This design was run with a modified .lib file in place of the original IHP SG13G2 PDK's. Gate delays, capacitances and power were changed (see the excerpt below), so these are not the results of the original IHP SG13G2. The PDK's .lef, .gds and wire RC files are unchanged.

==> config.mk <==
export PLATFORM = ihp-sg13g2
export DESIGN_NAME = truth_table_sequencer
export DESIGN_NICKNAME = d
export VERILOG_FILES = /design/src/rtl/truth_table_sequencer_pkg.sv /design/src/rtl/truth_table_sequencer_settle_counter.sv /design/src/rtl/truth_table_sequencer.sv
export SDC_FILE = /design/constraint.sdc
export NUM_CORES = 1
export LEC_CHECK = 0
export BUFFER_PORTS_ARGS = -buffer_cell sg13g2_buf_2
export CAP_MARGIN = 10
export CORE_UTILIZATION = 45
export DETAILED_ROUTE_END_ITERATION = 8
export HOLD_SLACK_MARGIN = 0.02
export LIB_FILES = /design/modified/sg13g2_stdcell_typ_1p20V_25C.lib
export PLACE_DENSITY = 0.79
export SLEW_MARGIN = 10
export SYNTH_ARGS = -nofsm -noshare
export SYNTH_HDL_FRONTEND = slang
export SYNTH_SLANG_ARGS = --single-unit
==> constraint.sdc <==
create_clock -name clk -period 1.2 [get_ports clk]
set_input_delay 0.18 -clock clk [delete_from_list [all_inputs] [get_ports clk]]
set_output_delay 0.18 -clock clk [all_outputs]
set_load 0.03 [all_outputs]
==> src/rtl/truth_table_sequencer_pkg.sv <==
// Shared definitions for the truth-table sweep controller: FSM state encoding,
// default parameters and the settle-counter reload helper.
package truth_table_sequencer_pkg;

    localparam int N_IN_DEF       = 4;
    localparam int SETTLE_CYC_DEF = 1;
    localparam int CNT_W          = 4;

    typedef enum logic [1:0] {
        S_IDLE   = 2'd0,
        S_SETTLE = 2'd1,
        S_SAMPLE = 2'd2,
        S_DONE   = 2'd3
    } state_e;

    // The counter counts down to zero, so a hold of N cycles reloads N-1.
    function automatic logic [CNT_W-1:0] settleReload(input int settleCyc);
        return CNT_W'(settleCyc - 1);
    endfunction

endpackage

==> src/rtl/truth_table_sequencer_settle_counter.sv <==
// Down-counter that times how long each vector is held before sampling.
// Load has priority over decrement; the counter stops at zero.
module settle_counter #(
    parameter int WIDTH = 4
) (
    input  logic             clk,
    input  logic             rst,
    input  logic             load_i,
    input  logic             dec_i,
    input  logic [WIDTH-1:0] load_val_i,
    output logic             zero_o
);

    logic [WIDTH-1:0] count_q;
    logic [WIDTH-1:0] count_d;

    always_comb begin
        count_d = count_q;
        if (load_i) begin
            count_d = load_val_i;
        end else if (dec_i && (count_q != '0)) begin
            count_d = count_q - WIDTH'(1);
        end
    end

    always_ff @(posedge clk) begin
        if (rst) begin
            count_q <= '0;
        end else begin
            count_q <= count_d;
        end
    end

    assign zero_o = (count_q == '0);

endmodule

==> src/rtl/truth_table_sequencer.sv <==
// Exhaustive-sweep controller: walks every input vector of a 4-input function,
// samples F after a settle time and compares the result to a golden truth table.
module truth_table_sequencer
    import truth_table_sequencer_pkg::*;
#(
    parameter int N_IN       = N_IN_DEF,
    parameter int SETTLE_CYC = SETTLE_CYC_DEF
) (
    input  logic                 clk,
    input  logic                 rst,
    input  logic                 start,
    input  logic [2**N_IN-1:0]   expected,
    input  logic                 f_in,
    output logic [N_IN-1:0]      vec_out,
    output logic                 busy,
    output logic                 done,
    output logic                 pass,
    output logic [2**N_IN-1:0]   captured,
    output logic [N_IN:0]        err_count,
    output logic [N_IN-1:0]      first_err_idx
);

    localparam int              DEPTH    = 2**N_IN;
    localparam logic [N_IN-1:0] LAST_IDX = N_IN'(DEPTH - 1);
    localparam logic [N_IN-1:0] IDX_ONE  = N_IN'(1);
    localparam logic [N_IN:0]   ERR_ONE  = (N_IN+1)'(1);

    state_e            state_q, state_d;
    logic [N_IN-1:0]   idx_q, idx_d;
    logic [DEPTH-1:0]  expected_q, expected_d;
    logic [DEPTH-1:0]  captured_q, captured_d;
    logic [N_IN:0]     errCount_q, errCount_d;
    logic [N_IN-1:0]   firstErr_q, firstErr_d;
    logic              pass_q, pass_d;
    logic              cntLoad, cntDec, cntZero;
    logic              accept, lastIdx;

    assign accept  = (state_q == S_IDLE) && start;
    assign lastIdx = (idx_q == LAST_IDX);

    settle_counter #(
        .WIDTH (CNT_W)
    ) u_settle (
        .clk        (clk),
        .rst        (rst),
        .load_i     (cntLoad),
        .dec_i      (cntDec),
        .load_val_i (settleReload(SETTLE_CYC)),
        .zero_o     (cntZero)
    );

    always_ff @(posedge clk) begin
        if (rst) begin
            state_q <= S_IDLE;
        end else begin
            state_q <= state_d;
        end
    end

    always_comb begin
        state_d = state_q;
        unique case (state_q)
            S_IDLE:   if (start) state_d = S_SETTLE;
            S_SETTLE: if (cntZero) state_d = S_SAMPLE;
            S_SAMPLE: state_d = lastIdx ? S_DONE : S_SETTLE;
            S_DONE:   state_d = S_IDLE;
            default:  state_d = S_IDLE;
        endcase
    end

    always_comb begin
        busy    = (state_q != S_IDLE);
        done    = (state_q == S_DONE);
        cntLoad = accept || ((state_q == S_SAMPLE) && !lastIdx);
        cntDec  = (state_q == S_SETTLE);
    end

    // Result registers are cleared on accept and otherwise only move in SAMPLE,
    // so they hold through DONE and IDLE until the next sweep starts.
    always_comb begin
        idx_d      = idx_q;
        expected_d = expected_q;
        captured_d = captured_q;
        errCount_d = errCount_q;
        firstErr_d = firstErr_q;
        pass_d     = pass_q;
        if (accept) begin
            idx_d      = '0;
            expected_d = expected;
            captured_d = '0;
            errCount_d = '0;
            firstErr_d = '0;
            pass_d     = 1'b0;
        end else if (state_q == S_SAMPLE) begin
            captured_d[idx_q] = f_in;
            if (f_in != expected_q[idx_q]) begin
                errCount_d = errCount_q + ERR_ONE;
                if (errCount_q == '0) begin
                    firstErr_d = idx_q;
                end
            end
            if (lastIdx) begin
                pass_d = (errCount_d == '0);
            end else begin
                idx_d = idx_q + IDX_ONE;
            end
        end
    end

    always_ff @(posedge clk) begin
        if (rst) begin
            idx_q      <= '0;
            expected_q <= '0;
            captured_q <= '0;
            errCount_q <= '0;
            firstErr_q <= '0;
            pass_q     <= 1'b0;
        end else begin
            idx_q      <= idx_d;
            expected_q <= expected_d;
            captured_q <= captured_d;
            errCount_q <= errCount_d;
            firstErr_q <= firstErr_d;
            pass_q     <= pass_d;
        end
    end

    assign vec_out       = idx_q;
    assign captured      = captured_q;
    assign err_count     = errCount_q;
    assign first_err_idx = firstErr_q;
    assign pass          = pass_q;

endmodule

==> ihp-sg13g2_excerpts/config.mk <==
# Some lines of ihp-sg13g2/config.mk
# The design's config.mk overrides what is set with ?=.
export DONT_USE_CELLS += \
sg13g2_lgcp_1 \
sg13g2_sighold \
sg13g2_slgcp_1 \
sg13g2_dfrbp_2
export IO_PLACER_V ?= Metal2
export IO_PLACER_H ?= Metal3
export MIN_ROUTING_LAYER    ?= Metal2
export MAX_ROUTING_LAYER    ?= Metal5
==> ihp-sg13g2_excerpts/tech.lef <==
# Some lines of ihp-sg13g2/lef/sg13g2_tech.lef
LAYER Metal2
  TYPE ROUTING ;
  DIRECTION VERTICAL ;
  PITCH 0.48 ;
  WIDTH 0.20 ;
END Metal2
LAYER Metal3
  TYPE ROUTING ;
  DIRECTION HORIZONTAL ;
  PITCH 0.42 ;
  WIDTH 0.20 ;
END Metal3
LAYER Metal4
  TYPE ROUTING ;
  DIRECTION VERTICAL ;
  PITCH 0.48 ;
  WIDTH 0.20 ;
END Metal4
LAYER Metal5
  TYPE ROUTING ;
  DIRECTION HORIZONTAL ;
  PITCH 0.42 ;
  WIDTH 0.20 ;
END Metal5
# Some lines of ihp-sg13g2/lef/sg13g2_stdcell.lef
SITE CoreSite
  CLASS CORE ;
  SIZE 0.48 BY 3.78 ;
END CoreSite
==> ihp-sg13g2_excerpts/setRC.tcl <==
# Some lines of ihp-sg13g2/setRC.tcl
# kohm/um and pF/um, for estimates until the routed wires are extracted.
set_layer_rc -layer Metal2 -resistance 2.53519E-03 -capacitance 1.69121E-04
set_layer_rc -layer Metal3 -resistance 1.54329E-03 -capacitance 1.82832E-04
set_layer_rc -layer Metal4 -resistance 6.31424E-04 -capacitance 1.66454E-04
set_layer_rc -layer Metal5 -resistance 6.84051E-04 -capacitance 8.57431E-05
set_wire_rc -signal -resistance 2.07259E-03 -capacitance 1.73072E-04
set_wire_rc -clock -resistance 2.48603E-03 -capacitance 1.44812E-04
==> ihp-sg13g2_excerpts/modified/cells.lib <==
/* modified .lib: these are not the original PDK's values */
/* An excerpt, not the whole library; the values are the modified ones that the flow read. It holds,
   for a selection of cell families, the type with the most total area after synthesis of run 1.
   Some cells of the worst setup path after layout of run 1 are included. Some of that path's arcs
   have their delay table, with only the index points near the path's slews and loads. Of an arc's
   conditions, only those that set its delay on the path are kept. Further tables are examples, with
   their first few index points only. Other cells, attributes and tables are omitted. */
/* /design/modified/sg13g2_stdcell_typ_1p20V_25C.lib (modified) */
library (sg13g2_stdcell_typ_1p20V_25C) {
  delay_model : table_lookup;
  capacitive_load_unit (1,pf);
  leakage_power_unit : "1pW";
  time_unit : "1ns";
  voltage_unit : "1V";
  input_threshold_pct_fall : 50;
  input_threshold_pct_rise : 50;
  nom_voltage : 1.2;
  output_threshold_pct_fall : 50;
  output_threshold_pct_rise : 50;
  slew_lower_threshold_pct_fall : 20;
  slew_lower_threshold_pct_rise : 20;
  slew_upper_threshold_pct_fall : 80;
  slew_upper_threshold_pct_rise : 80;
  power_lut_template (POWER_7x7ds1) {
    variable_1 : input_transition_time;
    variable_2 : total_output_net_capacitance;
  }
  lu_table_template (TIMING_DELAY_7x7ds1) {
    variable_1 : input_net_transition;
    variable_2 : total_output_net_capacitance;
  }
  power_lut_template (passive_POWER_7x1ds1) {
    variable_1 : input_transition_time;
  }
  cell (sg13g2_a21oi_1) {
    area : 9.072;
    cell_leakage_power : 87.0025;
    pin (Y) {
      direction : "output";
      function : "!((A1*A2)+B1)";
      max_capacitance : 0.3;
    }
    pin (A1) {
      direction : "input";
      capacitance : 0.00274267;
    }
    pin (A2) {
      direction : "input";
      capacitance : 0.00277504;
    }
    pin (B1) {
      direction : "input";
      capacitance : 0.00261924;
    }
  }
  cell (sg13g2_a21oi_2) {
    area : 14.5152;
    pin (Y) {
      direction : "output";
      function : "!((A1*A2)+B1)";
      max_capacitance : 0.6;
      timing () {
        related_pin : "A2";
        timing_sense : negative_unate;
        timing_type : combinational;
        cell_rise (TIMING_DELAY_7x7ds1) {
          index_1 ("0.0966, 0.174");
          index_2 ("0.001, 0.0468");
          values ( \
            "0.058126, 0.161953", \
            "0.069956, 0.182551" \
          );
        }
      }
    }
    pin (A1) {
      direction : "input";
      capacitance : 0.00528987;
    }
    pin (A2) {
      direction : "input";
      capacitance : 0.00553305;
    }
    pin (B1) {
      direction : "input";
      capacitance : 0.0051325;
    }
  }
  cell (sg13g2_and2_1) {
    area : 9.072;
    cell_leakage_power : 129.353;
    pin (X) {
      direction : "output";
      function : "(A*B)";
      max_capacitance : 0.3;
      timing () {
        related_pin : "A";
        timing_sense : positive_unate;
        timing_type : combinational;
        cell_rise (TIMING_DELAY_7x7ds1) {
          index_1 ("0.0186, 0.0966, 0.174");
          index_2 ("0.001, 0.0234, 0.039");
          values ( \
            "0.0576788, 0.117521, 0.155543", \
            "0.0856839, 0.146373, 0.184329", \
            "0.104062, 0.16547, 0.203622" \
          );
        }
      }
    }
    pin (A) {
      direction : "input";
      capacitance : 0.00254256;
    }
    pin (B) {
      direction : "input";
      capacitance : 0.00253612;
    }
  }
  cell (sg13g2_buf_1) {
    area : 7.2576;
    cell_leakage_power : 48.5395;
    pin (X) {
      direction : "output";
      function : "A";
      max_capacitance : 0.3;
    }
    pin (A) {
      direction : "input";
      capacitance : 0.00205968;
    }
  }
  cell (sg13g2_buf_8) {
    area : 23.5872;
    pin (X) {
      direction : "output";
      function : "A";
      max_capacitance : 2.4;
      timing () {
        related_pin : "A";
        timing_sense : positive_unate;
        timing_type : combinational;
        cell_rise (TIMING_DELAY_7x7ds1) {
          index_1 ("0.0186, 0.0966");
          index_2 ("0.001, 0.1872, 0.312");
          values ( \
            "0.0463724, 0.10683, 0.14324", \
            "0.0777532, 0.139187, 0.175473" \
          );
        }
      }
    }
    pin (A) {
      direction : "input";
      capacitance : 0.00779486;
    }
  }
  cell (sg13g2_dfrbpq_1) {
    area : 48.9888;
    cell_leakage_power : 250.153;
    pin (Q) {
      direction : "output";
      function : "IQ";
      max_capacitance : 0.3;
      timing () {
        related_pin : "CLK";
        timing_sense : non_unate;
        timing_type : rising_edge;
        cell_rise (TIMING_DELAY_7x7ds1) {
          index_1 ("0.0186, 0.0966, 0.174");
          index_2 ("0.001, 0.0234");
          values ( \
            "0.118797, 0.168383", \
            "0.147351, 0.197374", \
            "0.16686, 0.21679" \
          );
        }
      }
    }
    pin (CLK) {
      direction : "input";
      capacitance : 0.00301895;
      internal_power () {
        rise_power (passive_POWER_7x1ds1) {
          index_1 ("0.0186, 0.0966");
          values ( \
            "0.0128143, 0.0123662" \
          );
        }
      }
    }
    pin (D) {
      direction : "input";
      capacitance : 0.00154739;
    }
    pin (RESET_B) {
      direction : "input";
      capacitance : 0.00554446;
    }
    ff (IQ,IQN) {
      clear : "RESET_B'";
      clocked_on : "CLK";
      next_state : "D";
    }
  }
  cell (sg13g2_inv_1) {
    area : 5.4432;
    cell_leakage_power : 35.2818;
    pin (Y) {
      direction : "output";
      function : "!(A)";
      max_capacitance : 0.3;
      timing () {
        related_pin : "A";
        timing_sense : negative_unate;
        timing_type : combinational;
        cell_rise (TIMING_DELAY_7x7ds1) {
          index_1 ("0.0186, 0.0966, 0.174");
          index_2 ("0.001, 0.0234, 0.039");
          values ( \
            "0.0117219, 0.0483912, 0.0730381", \
            "0.022705, 0.072606, 0.0982349", \
            "0.0281918, 0.0917871, 0.120405" \
          );
        }
      }
    }
    pin (A) {
      direction : "input";
      capacitance : 0.00272408;
    }
  }
  cell (sg13g2_mux2_1) {
    area : 18.144;
    cell_leakage_power : 128.096;
    pin (X) {
      direction : "output";
      function : "(!S*A0)+(S*A1)";
      max_capacitance : 0.3;
      timing () {
        related_pin : "S";
        timing_sense : positive_unate;
        timing_type : combinational;
        when : "(!A0 * A1)";
        cell_fall (TIMING_DELAY_7x7ds1) {
          index_1 ("0.0186, 0.0966, 0.174");
          index_2 ("0.001, 0.0234, 0.039");
          values ( \
            "0.104984, 0.16888, 0.20388", \
            "0.134558, 0.198675, 0.234036", \
            "0.155867, 0.221289, 0.25685" \
          );
        }
      }
      timing () {
        related_pin : "S";
        timing_sense : negative_unate;
        timing_type : combinational;
        when : "(A0 * !A1)";
        cell_fall (TIMING_DELAY_7x7ds1) {
          index_1 ("0.0186, 0.0966");
          index_2 ("0.001, 0.0234, 0.039, 0.0648");
          values ( \
            "0.134449, 0.198543, 0.233587, 0.290077", \
            "0.166832, 0.230857, 0.266019, 0.322517" \
          );
        }
      }
      internal_power () {
        related_pin : "S";
        rise_power (POWER_7x7ds1) {
          index_1 ("0.0186, 0.0966");
          index_2 ("0.001, 0.0234, 0.039");
          values ( \
            "0.0170643, 0.0177799, 0.0178316", \
            "0.0168926, 0.0175719, 0.0176816" \
          );
        }
      }
    }
    pin (A0) {
      direction : "input";
      capacitance : 0.00216883;
    }
    pin (A1) {
      direction : "input";
      capacitance : 0.00225;
    }
    pin (S) {
      direction : "input";
      capacitance : 0.00393924;
    }
  }
  cell (sg13g2_mux4_1) {
    area : 38.1024;
    pin (X) {
      direction : "output";
      function : "(A0*(!S0*!S1))+(A1*(S0*!S1))+(A2*(!S0*S1))+(A3*(S0*S1))";
      max_capacitance : 0.3;
      timing () {
        related_pin : "A2";
        timing_sense : positive_unate;
        timing_type : combinational;
        cell_fall (TIMING_DELAY_7x7ds1) {
          index_1 ("0.0186, 0.0966, 0.174");
          index_2 ("0.001, 0.0234");
          values ( \
            "0.164787, 0.243405", \
            "0.195774, 0.274402", \
            "0.220323, 0.299149" \
          );
        }
      }
    }
    pin (A0) {
      direction : "input";
      capacitance : 0.00217027;
    }
    pin (A1) {
      direction : "input";
      capacitance : 0.0021526;
    }
    pin (A2) {
      direction : "input";
      capacitance : 0.00216922;
    }
    pin (A3) {
      direction : "input";
      capacitance : 0.00221739;
    }
    pin (S0) {
      direction : "input";
      capacitance : 0.00643405;
    }
    pin (S1) {
      direction : "input";
      capacitance : 0.00391408;
    }
  }
  cell (sg13g2_nand2_1) {
    area : 7.2576;
    cell_leakage_power : 56.0595;
    pin (Y) {
      direction : "output";
      function : "!(A*B)";
      max_capacitance : 0.3;
      timing () {
        related_pin : "A";
        timing_sense : negative_unate;
        timing_type : combinational;
        cell_rise (TIMING_DELAY_7x7ds1) {
          index_1 ("0.0186, 0.0966, 0.174");
          index_2 ("0.001, 0.0234");
          values ( \
            "0.016357, 0.0625394", \
            "0.031468, 0.0932494", \
            "0.0390091, 0.117582" \
          );
        }
      }
      internal_power () {
        related_pin : "B";
        rise_power (POWER_7x7ds1) {
          index_1 ("0.0186, 0.0966, 0.174");
          index_2 ("0.001, 0.0234");
          values ( \
            "0.00218669, 0.00235208", \
            "0.00201568, 0.00219948", \
            "0.0021461, 0.00213035" \
          );
        }
      }
    }
    pin (A) {
      direction : "input";
      capacitance : 0.00305909;
    }
    pin (B) {
      direction : "input";
      capacitance : 0.00315681;
    }
  }
  cell (sg13g2_nor2_1) {
    area : 7.2576;
    cell_leakage_power : 41.4618;
    pin (Y) {
      direction : "output";
      function : "!(A+B)";
      max_capacitance : 0.3;
      timing () {
        related_pin : "A";
        timing_sense : negative_unate;
        timing_type : combinational;
        cell_rise (TIMING_DELAY_7x7ds1) {
          index_1 ("0.0186, 0.0966, 0.174");
          index_2 ("0.001, 0.0234, 0.039");
          values ( \
            "0.029783, 0.122771, 0.186514", \
            "0.0465835, 0.144868, 0.208826", \
            "0.0557123, 0.164149, 0.228922" \
          );
        }
      }
    }
    pin (A) {
      direction : "input";
      capacitance : 0.00228051;
    }
    pin (B) {
      direction : "input";
      capacitance : 0.00218929;
    }
  }
  cell (sg13g2_o21ai_1) {
    area : 9.072;
    cell_leakage_power : 82.316;
    pin (Y) {
      direction : "output";
      function : "!((A1+A2)*B1)";
      max_capacitance : 0.3;
      timing () {
        related_pin : "A1";
        timing_sense : negative_unate;
        timing_type : combinational;
        cell_rise (TIMING_DELAY_7x7ds1) {
          index_1 ("0.0186, 0.0966, 0.174");
          index_2 ("0.001, 0.0234, 0.039");
          values ( \
            "0.0634994, 0.212446, 0.314435", \
            "0.0905809, 0.24323, 0.345488", \
            "0.10819, 0.269577, 0.372209" \
          );
        }
      }
    }
    pin (A1) {
      direction : "input";
      capacitance : 0.00333783;
    }
    pin (A2) {
      direction : "input";
      capacitance : 0.00330719;
    }
    pin (B1) {
      direction : "input";
      capacitance : 0.00317753;
    }
  }
  cell (sg13g2_or2_1) {
    area : 9.072;
    cell_leakage_power : 88.4691;
    pin (X) {
      direction : "output";
      function : "(A+B)";
      max_capacitance : 0.3;
      timing () {
        related_pin : "A";
        timing_sense : positive_unate;
        timing_type : combinational;
        cell_rise (TIMING_DELAY_7x7ds1) {
          index_1 ("0.0186, 0.0966, 0.174");
          index_2 ("0.001, 0.0234");
          values ( \
            "0.03382, 0.0734046", \
            "0.0561182, 0.0960168", \
            "0.0704982, 0.110918" \
          );
        }
      }
    }
    pin (A) {
      direction : "input";
      capacitance : 0.00202437;
    }
    pin (B) {
      direction : "input";
      capacitance : 0.00188364;
    }
  }
  cell (sg13g2_tiehi) {
    area : 7.2576;
    cell_leakage_power : 26.7104;
    pin (L_HI) {
      direction : "output";
      function : "1";
    }
  }
}
# results with the modified .lib
# --- After elaboration in Yosys (flattened, before gate mapping) ---
# Index checks and enable logic that the tools add are counted.
# W data, S select, Z words.
word_totals:
  reg_bits: 52
  inputBits: 20
  out_inout_bits: 32
  elab_cells: 51
op_classes:
  n_addsub: 3
  n_lt_le_gt_ge: 2
  n_eq_ne: 7
  muxes: 12
  n_bitwise: 1
  n_reduce_logical: 18
ops:
  columns: ["cell", "count"]
  rows:
  - ["$bwmux W16", 1]
  - ["$mux W5", 3]
  - ["$logic_not A5 Y1", 2]
  - ["$pmux W2 S4", 1]
  - ["$mux W2", 3]
  - ["$reduce_and A2 Y1", 3]
  - ["$add A5 B1 Y5 const B", 1]
  - ["$lt A4 B5 Y1 const B", 1]
  - ["$add A4 B1 Y4 const B", 1]
  - ["$bmux W1 S4", 1]
  - ["$demux W1 S4", 1]
  - ["$eq A2 B2 Y1 const B", 2]
  - ["$eq A4 B4 Y1 const B", 1]
  - ["$ge A4 B1 Y1 const B", 1]
  - ["$logic_and A1 B1 Y1", 4]
  - ["$logic_not A4 Y1", 1]
  - ["$ne A2 B2 Y1 const B", 2]
  - ["$reduce_bool A4 Y1", 1]
  - ["$reduce_or A2 Y1", 2]
  - ["$sub A4 B1 Y4 const B", 1]
  - ["$reduce_and A3 Y1", 1]
  - ["$eq A2 B1 Y1 const B", 1]
  - ["$logic_not A2 Y1", 1]
  - ["$mux W1", 2]
  - ["other kinds (5)", 5]

# --- Logic depth before layout (Yosys ltp) ---
# Gate-level depths: netlist of run 1.
depth:
  ltp_word: 7
  ltp_mapped: 8
  ltp_nobuf: 5

# --- Modules after synthesis ---
# Synthesis of run 1 repeated with hierarchy kept, for this count alone.
unflattened:
  hier_cells: 299
  hier_area_um2: 4913.4
modules_own_cells:
  columns: ["module", "instances", "cells_per_inst", "area_each_um2", "seq_area_each_um2"]
  rows:
  - ["truth_table_sequencer", 1, 270, 4467.1, 2351.5]
  - ["settle_counter", 1, 29, 446.3, 196.0]

# --- Least setup slack after synthesis of run 1 ---
# No wires, ideal clock.
synth_timing:
  path_type: "flip-flop to flip-flop"
  start: "reg idx_q[3], in the netlist vec_out[3]"
  end: "reg firstErr_q[1], in the netlist first_err_idx[1]"
  setup_time_ns: 0.092
  arrival_time_ns: 1.070
  required_ns: 1.108
  setup_slack_ns: 0.038
  path_stages_with_launch: 9
  path_buffers: 3
  synth_period_minus_slack_ns: 1.162
  cell_sequence: "dfrbpq_1 > buf_8 > buf_16 > mux2_1 > mux4_1 > mux2_1 > buf_4 > a21oi_2 > mux2_1"
synth_via:
  elab_chain_len: 4
synth_lines:
  columns: ["item", "line", "text"]
  rows:
  - ["from (decl)", "truth_table_sequencer.sv:29", "logic [N_IN-1:0] idx_q, idx_d;"]
  - ["from (signal assigned)", "truth_table_sequencer.sv:119", "idx_q <= idx_d;"]
  - ["$bmux W1 S4", "truth_table_sequencer.sv:96", "if (f_in != expected_q[idx_q]) begin"]
  - ["$mux W1 (not written as such)", "truth_table_sequencer.sv:96", null]
  - ["$ne A1 B1 Y1", "truth_table_sequencer.sv:96", null]
  - ["$reduce_and A3 Y1 (no line)", null, null]
  - ["to (signal assigned)", "truth_table_sequencer.sv:123", "firstErr_q <= firstErr_d;"]
  - ["to (decl)", "truth_table_sequencer.sv:33", "logic [N_IN-1:0] firstErr_q, firstErr_d;"]
# Every way passes these cells. The select of a mux whose other input is x is not followed.
# A chain may end at the register's enable or synchronous reset.

# --- Worst setup path after layout of run 1 ---
layout_timing:
  start: "reg idx_q[3], in the netlist vec_out[3]"
  end: "reg firstErr_q[3], in the netlist first_err_idx[3]"
layout_via:
  elab_chain_len: 4
layout_lines:
  columns: ["item", "line"]
  rows:
  - ["$bmux W1 S4", "truth_table_sequencer.sv:96"]
  - ["$mux W1 (not written as such)", "truth_table_sequencer.sv:96"]
  - ["$ne A1 B1 Y1", "truth_table_sequencer.sv:96"]
  - ["$reduce_and A3 Y1 (no line)", null]
# Several ways; a longest one is shown, not always the timed one. The select of a mux whose other input is x is not followed.

# --- Use of the excerpt's cells after synthesis of run 1 ---
synth_cell_usage:
  columns: ["cell", "count", "total_area_um2"]
  rows:
  - ["dfrbpq_1", 52, 2547.4]
  - ["mux2_1", 28, 508.0]
  - ["nand2_1", 58, 420.9]
  - ["a21oi_1", 34, 308.4]
  - ["and2_1", 24, 217.7]
  - ["nor2_1", 19, 137.9]
  - ["buf_1", 16, 116.1]
  - ["mux4_1", 2, 76.2]
  - ["o21ai_1", 4, 36.3]
  - ["or2_1", 4, 36.3]
  - ["inv_1", 5, 27.2]
  - ["buf_8", 1, 23.6]
  - ["a21oi_2", 1, 14.5]
  - ["tiehi", 1, 7.3]
  - ["types not in the excerpt (12)", 47, 499.0]
  - ["total", 296, 4976.9]

# --- Cell delays on the worst setup path of the routed design of run 1 ---
# Extracted parasitics: loads include the wires, and delays are computed at the effective capacitance, not at the whole load.
layout_launch:
  path_type: "flip-flop to flip-flop"
  launch_clock_arrival_ns: 0.1865
layout_path_arcs:
  columns: ["cell", "arc", "edges", "wire_delay_in_ns", "input_transition_ns", "output_load_pF", "cell_delay_ns", "t_out_ns"]
  rows:
  - ["dfrbpq_1", "CLK->Q", "rise->rise", 0.0000, 0.0393, 0.0160, 0.1596, 0.3461]
  - ["buf_8", "A->X", "rise->rise", 0.0002, 0.0557, 0.0421, 0.0744, 0.4207]
  - ["mux2_1", "S->X", "rise->fall", 0.0006, 0.0286, 0.0038, 0.1467, 0.5680]
  - ["mux4_1", "A2->X", "fall->fall", 0.0000, 0.0359, 0.0074, 0.1942, 0.7622]
  - ["mux2_1", "S->X", "fall->fall", 0.0001, 0.0487, 0.0382, 0.2135, 0.9758]
  - ["a21oi_2", "A2->Y", "fall->rise", 0.0005, 0.1291, 0.0188, 0.1047, 1.0810]
  - ["mux2_1", "S->X", "rise->fall", 0.0002, 0.0790, 0.0031, 0.1656, 1.2468]
layout_path_end:
  arrival_time_ns: 1.2468
  required_ns: 1.3011
  setup_slack_ns: 0.0543

# results with the modified .lib
==> results of run 1 <==
-- cell families (layout without fill, tap and decap cells) --
family,after synthesis,after routing,synth area share [%]
AOI/OAI and AO/OA,39,39,7.22
buffers and inverters,25,91,4.74
DFF,52,52,51.2
muxes,30,30,11.7
other,1,52,0.146
and+or+nand+nor,149,149,25.0
-- tightest hold or removal path: stages --
cell	delay, ns
buf_2	0.05
nand2_1	0.02
a21oi_1	0.03
-- power groups by stage --
stage	Combinational [mW]	Sequential, mW	Clock [mW]
5_1_grt	0.251	2.78	1.04
3_3_place_gp	0.218	2.82	0
3_5_place_dp	0.224	2.82	0
2_1_floorplan	0.155	2.81	0
6_report	0.227	2.78	0.947
4_1_cts	0.224	2.78	0.981
-- flip-flops by register name (all words and copies together) (netlist names) --
signal / count
expected_q: 16
state_q: 2
captured: 16
u_settle.count_q: 4
pass: 1
vec_out: 4
err_count: 5
first_err_idx: 4
-- cell usage after synthesis --
| library cell | count |
|---|---|
| tiehi | 1 |
| buf_2 | 1 |
| buf_16 | 1 |
| nor2_1 | 19 |
| or4_1 | 1 |
| nand2b_1 | 9 |
| a21oi_1 | 34 |
| nand3_1 | 10 |
| mux4_1 | 2 |
| nor2b_1 | 7 |
| a21oi_2 | 1 |
| buf_4 | 1 |
| and4_1 | 3 |
| buf_8 | 1 |
| nand4_1 | 1 |
| nor3_1 | 10 |
| o21ai_1 | 4 |
| or2_1 | 4 |
| inv_1 | 5 |
| and2_1 | 24 |
| nand2_1 | 58 |
| buf_1 | 16 |
| nor4_1 | 2 |
| dfrbpq_1 | 52 |
| nand3b_1 | 1 |
| mux2_1 | 28 |
-- worst min-delay path by stage --
stage | end | cells past startpoint | slack, ns | from
finish | expected_q[0] | 3 | 0.12 | expected[0]
global route | expected_q[8] | 3 | 0.1 | expected[8]
CTS | expected_q[0] | 3 | 0.10 | expected[0]
detailed placement | u_settle.count_q[3] | 2 | 0.20 | u_settle.count_q[3]
global placement | u_settle.count_q[3] | 2 | 0.20 | u_settle.count_q[3]
floorplan | u_settle.count_q[3] | 2 | 0.19 | u_settle.count_q[3]
-- stage by stage --
step           hold WS [ns]  setup WS, ns  cells  util [%]
2_1_floorplan         0.187        0.0379    347         -
3_3_place_gp          0.197        0.0921    400      54.3
3_5_place_dp          0.202        0.0543    400      54.3
4_1_cts               0.104        0.0471    413      56.0
5_1_grt              0.0971       0.00552    413      56.0
6_report              0.115        0.0543    413      56.0
-- layout make-up --
class	instances	area (um2)	area share, %
multi-input cells	218	2190	36.5
tie cells	52	377	6.31
flip-flops and latches	52	2550	42.6
repair buffers	73	657	11.0
clock buffers	13	189	3.15
inverters	5	27.2	0.455
-- layer usage --
metal	GRT usage, %	part of all wire [%]	vias to the layer above
Metal4	0	1.2	0
Metal3	9.46	43	14
Metal1	-	-	1213
Metal2	16.2	56	952
Metal5	0	0	-
==> results.toml, run 1 <==
[pwr]
p_sw_mw = 0.523
p_clk_share_pct = 23.9
pwr_density_cell_nw_per_um2 = 661
cell_internal_pwr_mw = 3.43
combPwrFrac_pct = 5.7
ir_drop_v = 0.00898
power_mw = 3.96
seqPwrFrac_pct = 70.3
leakage_nw = 150
switching_share_pct = 13.2

[sta]
fin_crit_ns = 1.15
rsz0062_at_grt = "false"
fin_crit_sh_pct = 95.5
hold_violations = 0
max_freq_ghz = 0.873
max_slew_margin_pct = 90.3
drv_fanout = 0
tightest_slew_ns = 0.243
skew_ns = 0.00368
setup_tns_ns = 0
setup_viol = 0
drv_slew = 0

[critical_path]
cp-end-kind = "flip-flop"
rr_endpoint = "first_err_idx[3]"
endpoint = "first_err_idx[3]"
crit_slowest_cell = "mux2_1"
startpoint = "vec_out[3]"
cp_common_cell = "mux2_1"
start_kind = "flip-flop"
r2r_slack_ns = 0.05
cp_max_fo = 8
crit_chain = "buf_8 > mux2_1 > mux4_1 > mux2_1 > a21oi_2 > mux2_1"
cp.arrival_ns = 1.25
critPathRequiredTime_ns = 1.30
regToRegStartpoint = "vec_out[3]"
crit_cells = 6
r2r_cells = 6
path_buf_inv = 1
timing_worst_setup_path_type = "reg -> reg"
cp_top_family = "multiplexers"
crit_path_max_incr_delay_ns = 0.21

[global_routing]
grt_pass1_vias = 2275
grt_max_degree = 9
antenna_found_initial = 0
overflow = 0
grt_first_pass_wirelength_um = 13600
grt_use_total_pct = 6.21

[finish]
antenna_cells = 0
final_cell_area_um2 = 5980
mostFrequentLayoutCell = "nand2_1"
syn_to_final_growth_pct = 20.2
layout_common_cells = "58 x nand2_1, 52 x dfrbpq_1, 52 x tiehi, 52 x buf_2, 34 x a21oi_1"
fill_cells = 621
nets = 431
drive_gt1_share_pct = 16.5

[route]
wl_metal3_um = 3690
vias = 2179
ant_nets = 0
wl_metal4_um = 100
metal2_length_um = 4730
drc_errors = 0
drtIter0Drc = 111
viasPerCell = 5.28
routed_wl_um = 8520
drt-pass1-iter-count = 4
wl_per_cell_um = 20.6

[clock_tree]
numCtsBuffers = 9
clkTransAtPathRegs_ns = 0.04
clock_latency_ns = 0.19
htree_levels = 3
cts_root_buffer = "buf_4"
cts_tree = "done"
cts_hold_buf = 0
cts_sinks = 52
postCtsSetupBuffers = 0
ctsResizeCount = 0
cts_buffer_depth = 2

[place]
place_area_um2 = 5800
portBuffers = 51
hpwl_um = 6720
place_congestion = 0.504

[floorplan]
pin_count = 52
die_x_um = 140
dieArea_um2 = 19600
die_h_um = 140
start_util_pct = 46.6
core_um2 = 10700
std_cell_rows = 27
num_tap_cells = 0

[synth]
ys_top_cells_by_area = "dfrbpq_1 51%, mux2_1 10%, nand2_1 8.5%"
seq_area_frac_synth_pct = 51.2
synth_top_cell_by_area = "dfrbpq_1"
syn_inst = 296
netlist_area_um2 = 4980
ys_ff_latch = 52
synth_area_per_cell_um2 = 16.8
synth_cell_types = 26
yosys_warnings = 1
synth_top_area_share_pct = 51.2

[flow_run]
drv_cap = 0

[status]
status = "completed"

[hold_path]
hp-class = "in -> reg"
Note: power is estimated with default switching activity, not from simulation.
==> inputs of run 2 (changes only) <==
- PLACE_DENSITY: 0.79 -> 0.82
- clock period: 1.2 -> 0.9 ns (I/O delays scaled with it)
# results with the modified .lib
==> results.toml, run 2 (synthesized netlist as in run 1, its figures left out) <==
[critical_path]
start_kind = "flip-flop"
cp_max_fo = 7
timing_worst_setup_path_type = "reg -> reg"
critPathRequiredTime_ns = 1.01
cp-end-kind = "flip-flop"
cp.arrival_ns = 1.23

[finish]
fin_util_pct = 59.8
syn_to_final_growth_pct = 28.2
drive_gt1_share_pct = 19.3
mostFrequentLayoutCell = "buf_2"
antenna_cells = 0
nets = 470
layout_common_cells = "57 x buf_2, 56 x nand2_1, 55 x buf_1"
final_cell_area_um2 = 6380

[global_routing]
grt_first_pass_wirelength_um = 14500
grt_use_total_pct = 6.61
overflow = 0
antenna_found_initial = 0
grt_max_degree = 9
grt_pass1_vias = 2410

[sta]
rsz0062_at_grt = "true"
fin_crit_ns = 1.12
drv_fanout = 0
max_freq_ghz = 0.893
setup_tns_ns = -2.01
hold_violations = 0
skew_ns = 0.00528
tightest_slew_ns = 0.141
setup_viol = 10
fin_crit_sh_pct = 124
drv_slew = 0
max_slew_margin_pct = 94.4
worst_slack_ns = -0.220
whs_ns = 0.0693

[route]
top_layer_used = "Metal4"
drtIter0Drc = 114
routed_wl_um = 8980
viasPerCell = 5.07
vias = 2308
ant_nets = 0
wl_metal3_um = 3780
drc_errors = 0
drt-pass1-iter-count = 4
wl_per_cell_um = 19.7
wl_metal4_um = 261
metal2_length_um = 4930

[floorplan]
core_um2 = 10700
dieArea_um2 = 19600
die_h_um = 140
std_cell_rows = 27
num_tap_cells = 0
die_x_um = 140
start_util_pct = 46.6
pin_count = 52

[clock_tree]
cts_hold_buf = 0
clkTransAtPathRegs_ns = 0.04
numCtsBuffers = 9
cts_root_buffer = "buf_4"
cts_buffer_depth = 2
clock_latency_ns = 0.19
cts_tree = "done"
cts_sinks = 52
htree_levels = 3

[pwr]
pwr_density_cell_nw_per_um2 = 844
leakage_nw = 142
ir_drop_v = 0.0109

[hold_path]
hp-class = "in -> reg"

[place]
portBuffers = 51
place_area_um2 = 6030
place_congestion = 0.495
hpwl_um = 7110

[status]
violations = "setup timing"
status = "finished with violations"

[flow_run]
drv_cap = 0
==> run 2: critical path: stages (launching register included) <==
cell and delay, ns:
dfrbpq_2 0.15, buf_8 0.06, mux2_1 0.14, mux4_1 0.19
mux2_2 0.20, buf_1 0.09, a21oi_2 0.05, mux2_1 0.15
==> run 2: routing by layer <==
metal	track usage, %	vias up
Metal5	0	-
Metal4	0.0713	0
Metal3	9.57	35
Metal2	17.8	975
Metal1	-	1298
==> run 2: path summary, 6_finish.rpt <==
check / slack (ns) / depth (start not counted) / from / end
hold / removal: 0.07 / 3 / expected[1] / expected_q[1]
setup reg to reg: -0.22 / 7 / vec_out[3] / err_count[1]
hold reg to reg: 0.21 / 2 / u_settle.count_q[3] / u_settle.count_q[3]
setup / recovery: -0.22 / 7 / vec_out[3] / err_count[1]
==> run 2: what timing repair did <==
item                                    CTS  global route
gates resized for setup                   6            12
pin swaps                                 0             3
hold endpoints to repair                  0             0
setup buffers                             4             4
endpoints found under the setup margin   12            30
cloned                                    0             0
==> run 2: cell type report <==
cell class	count	area, um2
fillers	585	4300
flip-flops and latches	52	2550
multi-input cells	218	2250
repair buffers	112	965
tie cells	52	377
clock buffers	16	210
inverters	5	27.2
==> run 2: metrics by stage <==
stage | setup WS (ns) | total power [mW] | cells
after floorplan | -0.215 | 3.96 | 347
after global placement | -0.187 | 4.07 | 432
after detailed placement | -0.258 | 4.08 | 432
after CTS | -0.212 | 5.40 | 452
after global routing | -0.254 | 5.55 | 455
final | -0.220 | 5.39 | 455
==> run 2: power by group <==
part / total, mW / internal [mW] / switching [mW]
clock: 1.32 / 0.793 / 0.531
combinational: 0.353 / 0.184 / 0.169
sequential: 3.71 / 3.69 / 0.0196
total: 5.39 / 4.67 / 0.720
==> inputs of run 3 (changes only) <==
- CORE_UTILIZATION: 45 -> 30
- PLACE_DENSITY: 0.82 -> 0.62
# results with the modified .lib
==> results.toml, run 3 (synthesized netlist as in run 1, its figures left out) <==
[finish]
nets = 473
layout_common_cells = "58 x nand2_1, 57 x buf_2, 56 x buf_1"
drive_gt1_share_pct = 19.0
antenna_cells = 0
mostFrequentLayoutCell = "nand2_1"
fill_cells = 1045
syn_to_final_growth_pct = 28.6

[place]
post-place-ws_ns = -0.255
place_congestion = 0.499
portBuffers = 51
hpwl_um = 7510

[pwr]
seqPwrFrac_pct = 68.7
p_clk_share_pct = 24.7
switching_share_pct = 13.5
ir_drop_v = 0.00883
pwr_density_cell_nw_per_um2 = 843
leakage_nw = 290
cell_internal_pwr_mw = 4.67
combPwrFrac_pct = 6.6
p_sw_mw = 0.729

[global_routing]
grt_max_degree = 9
grt_first_pass_wirelength_um = 15100
grt_use_total_pct = 5.02
antenna_found_initial = 0
overflow = 0
grt_pass1_vias = 2476

[critical_path]
regToRegStartpoint = "vec_out[3]"
timing_worst_setup_path_type = "reg -> reg"
critPathRequiredTime_ns = 1.01
cp_top_family = "multiplexers"
cp_common_cell = "mux2_1"
crit_chain = "buf_1 > mux2_1 > mux4_1 > mux2_2 > buf_8 > a21oi_2 > mux2_1"
cp.arrival_ns = 1.21
cp_max_fo = 6
path_buf_inv = 2
cp-end-kind = "flip-flop"
crit_path_max_incr_delay_ns = 0.20
startpoint = "vec_out[3]"
start_kind = "flip-flop"
crit_slowest_cell = "mux4_1"

[status]
status = "finished with violations"
violations = "setup timing"

[floorplan]
std_cell_rows = 33
die_h_um = 164
die_x_um = 164
dieArea_um2 = 26800
pin_count = 52
start_util_pct = 31.1
core_um2 = 16000
num_tap_cells = 0

[hold_path]
hp-class = "in -> reg"
min_from = "expected[1]"

[clock_tree]
htree_levels = 3
numCtsBuffers = 9
cts_root_buffer = "buf_4"
clock_latency_ns = 0.19
clkTransAtPathRegs_ns = 0.05
cts_tree = "done"
cts_buffer_depth = 2
cts_sinks = 52

[sta]
skew_ns = 0.00552
setup_viol = 10
tightest_slew_ns = 0.173
whs_ns = 0.0648
drv_fanout = 0
max_freq_ghz = 0.908
rsz0062_at_grt = "true"
drv_slew = 0
fin_crit_sh_pct = 122
max_slew_margin_pct = 93.1
hold_violations = 0
worst_slack_ns = -0.201
fin_crit_ns = 1.10

[route]
wl_metal3_um = 4290
ant_nets = 0
drt-pass1-iter-count = 4
vias = 2297
routed_wl_um = 9510
metal2_length_um = 5130
viasPerCell = 5.02
wl_per_cell_um = 20.8
drc_errors = 0
drtIter0Drc = 93
wl_metal4_um = 91

[flow_run]
drv_cap = 0
## run 3: final timing paths
path                            slack [ns]                  end  cells past startpoint
worst max-delay path                 -0.20         err_count[2]                      7
worst min-delay path                  0.06        expected_q[1]                      3
worst max register to register       -0.20         err_count[2]                      7
worst min register to register        0.21  u_settle.count_q[3]                      2
## run 3: through the flow
step                utilization, %  setup TNS (ns)  std cells  area (um2)  power [mW]
CTS                           39.3           -2.01        453        6290        5.43
global placement              37.8           -1.79        434        6040        4.08
floorplan                        -           -1.94        347        5360        3.96
detailed placement            37.8           -2.28        434        6040        4.09
global route                  40.0           -2.37        458        6400        5.58
finish                        40.0           -1.85        458        6400        5.40
## run 3: tightest hold or removal path, cell delays in order
cell	delay (ns)
buf_2	0.05
nand2_1	0.02
a21oi_1	0.03
## run 3: layer usage
layer   up-vias  global-route usage [%]  part of all wire, %
Metal5        -                       0                    0
Metal4        0                       0                 0.96
Metal3       28                    8.35                   45
Metal2      973                    12.1                   54
Metal1     1296                       -                    -
## run 3: repair_timing
item | CTS | global route
endpoints found under the setup margin | 10 | 22
pin swaps | 1 | 1
gates resized for setup | 3 | 10
setup buffers | 3 | 5
hold buffers | 0 | 0
## run 3: final cells by class
| type | count | area (um2) | area share (%) |
|---|---|---|---|
| multi-input cells | 218 | 2240 | 34.9 |
| tie cells | 52 | 377 | 5.90 |
| repair buffers | 115 | 1000 | 15.6 |
| inverters | 5 | 27.2 | 0.425 |
| clock buffers | 16 | 210 | 3.29 |
| flip-flops and latches | 52 | 2550 | 39.8 |
## run 3: power by group through the flow
stage / logic [mW] / registers, mW / clock network (mW)
finish: 0.354 / 3.71 / 1.33
CTS: 0.346 / 3.71 / 1.38
detailed placement: 0.332 / 3.76 / 0
floorplan: 0.208 / 3.75 / 0
global placement: 0.324 / 3.76 / 0
global route: 0.391 / 3.71 / 1.48
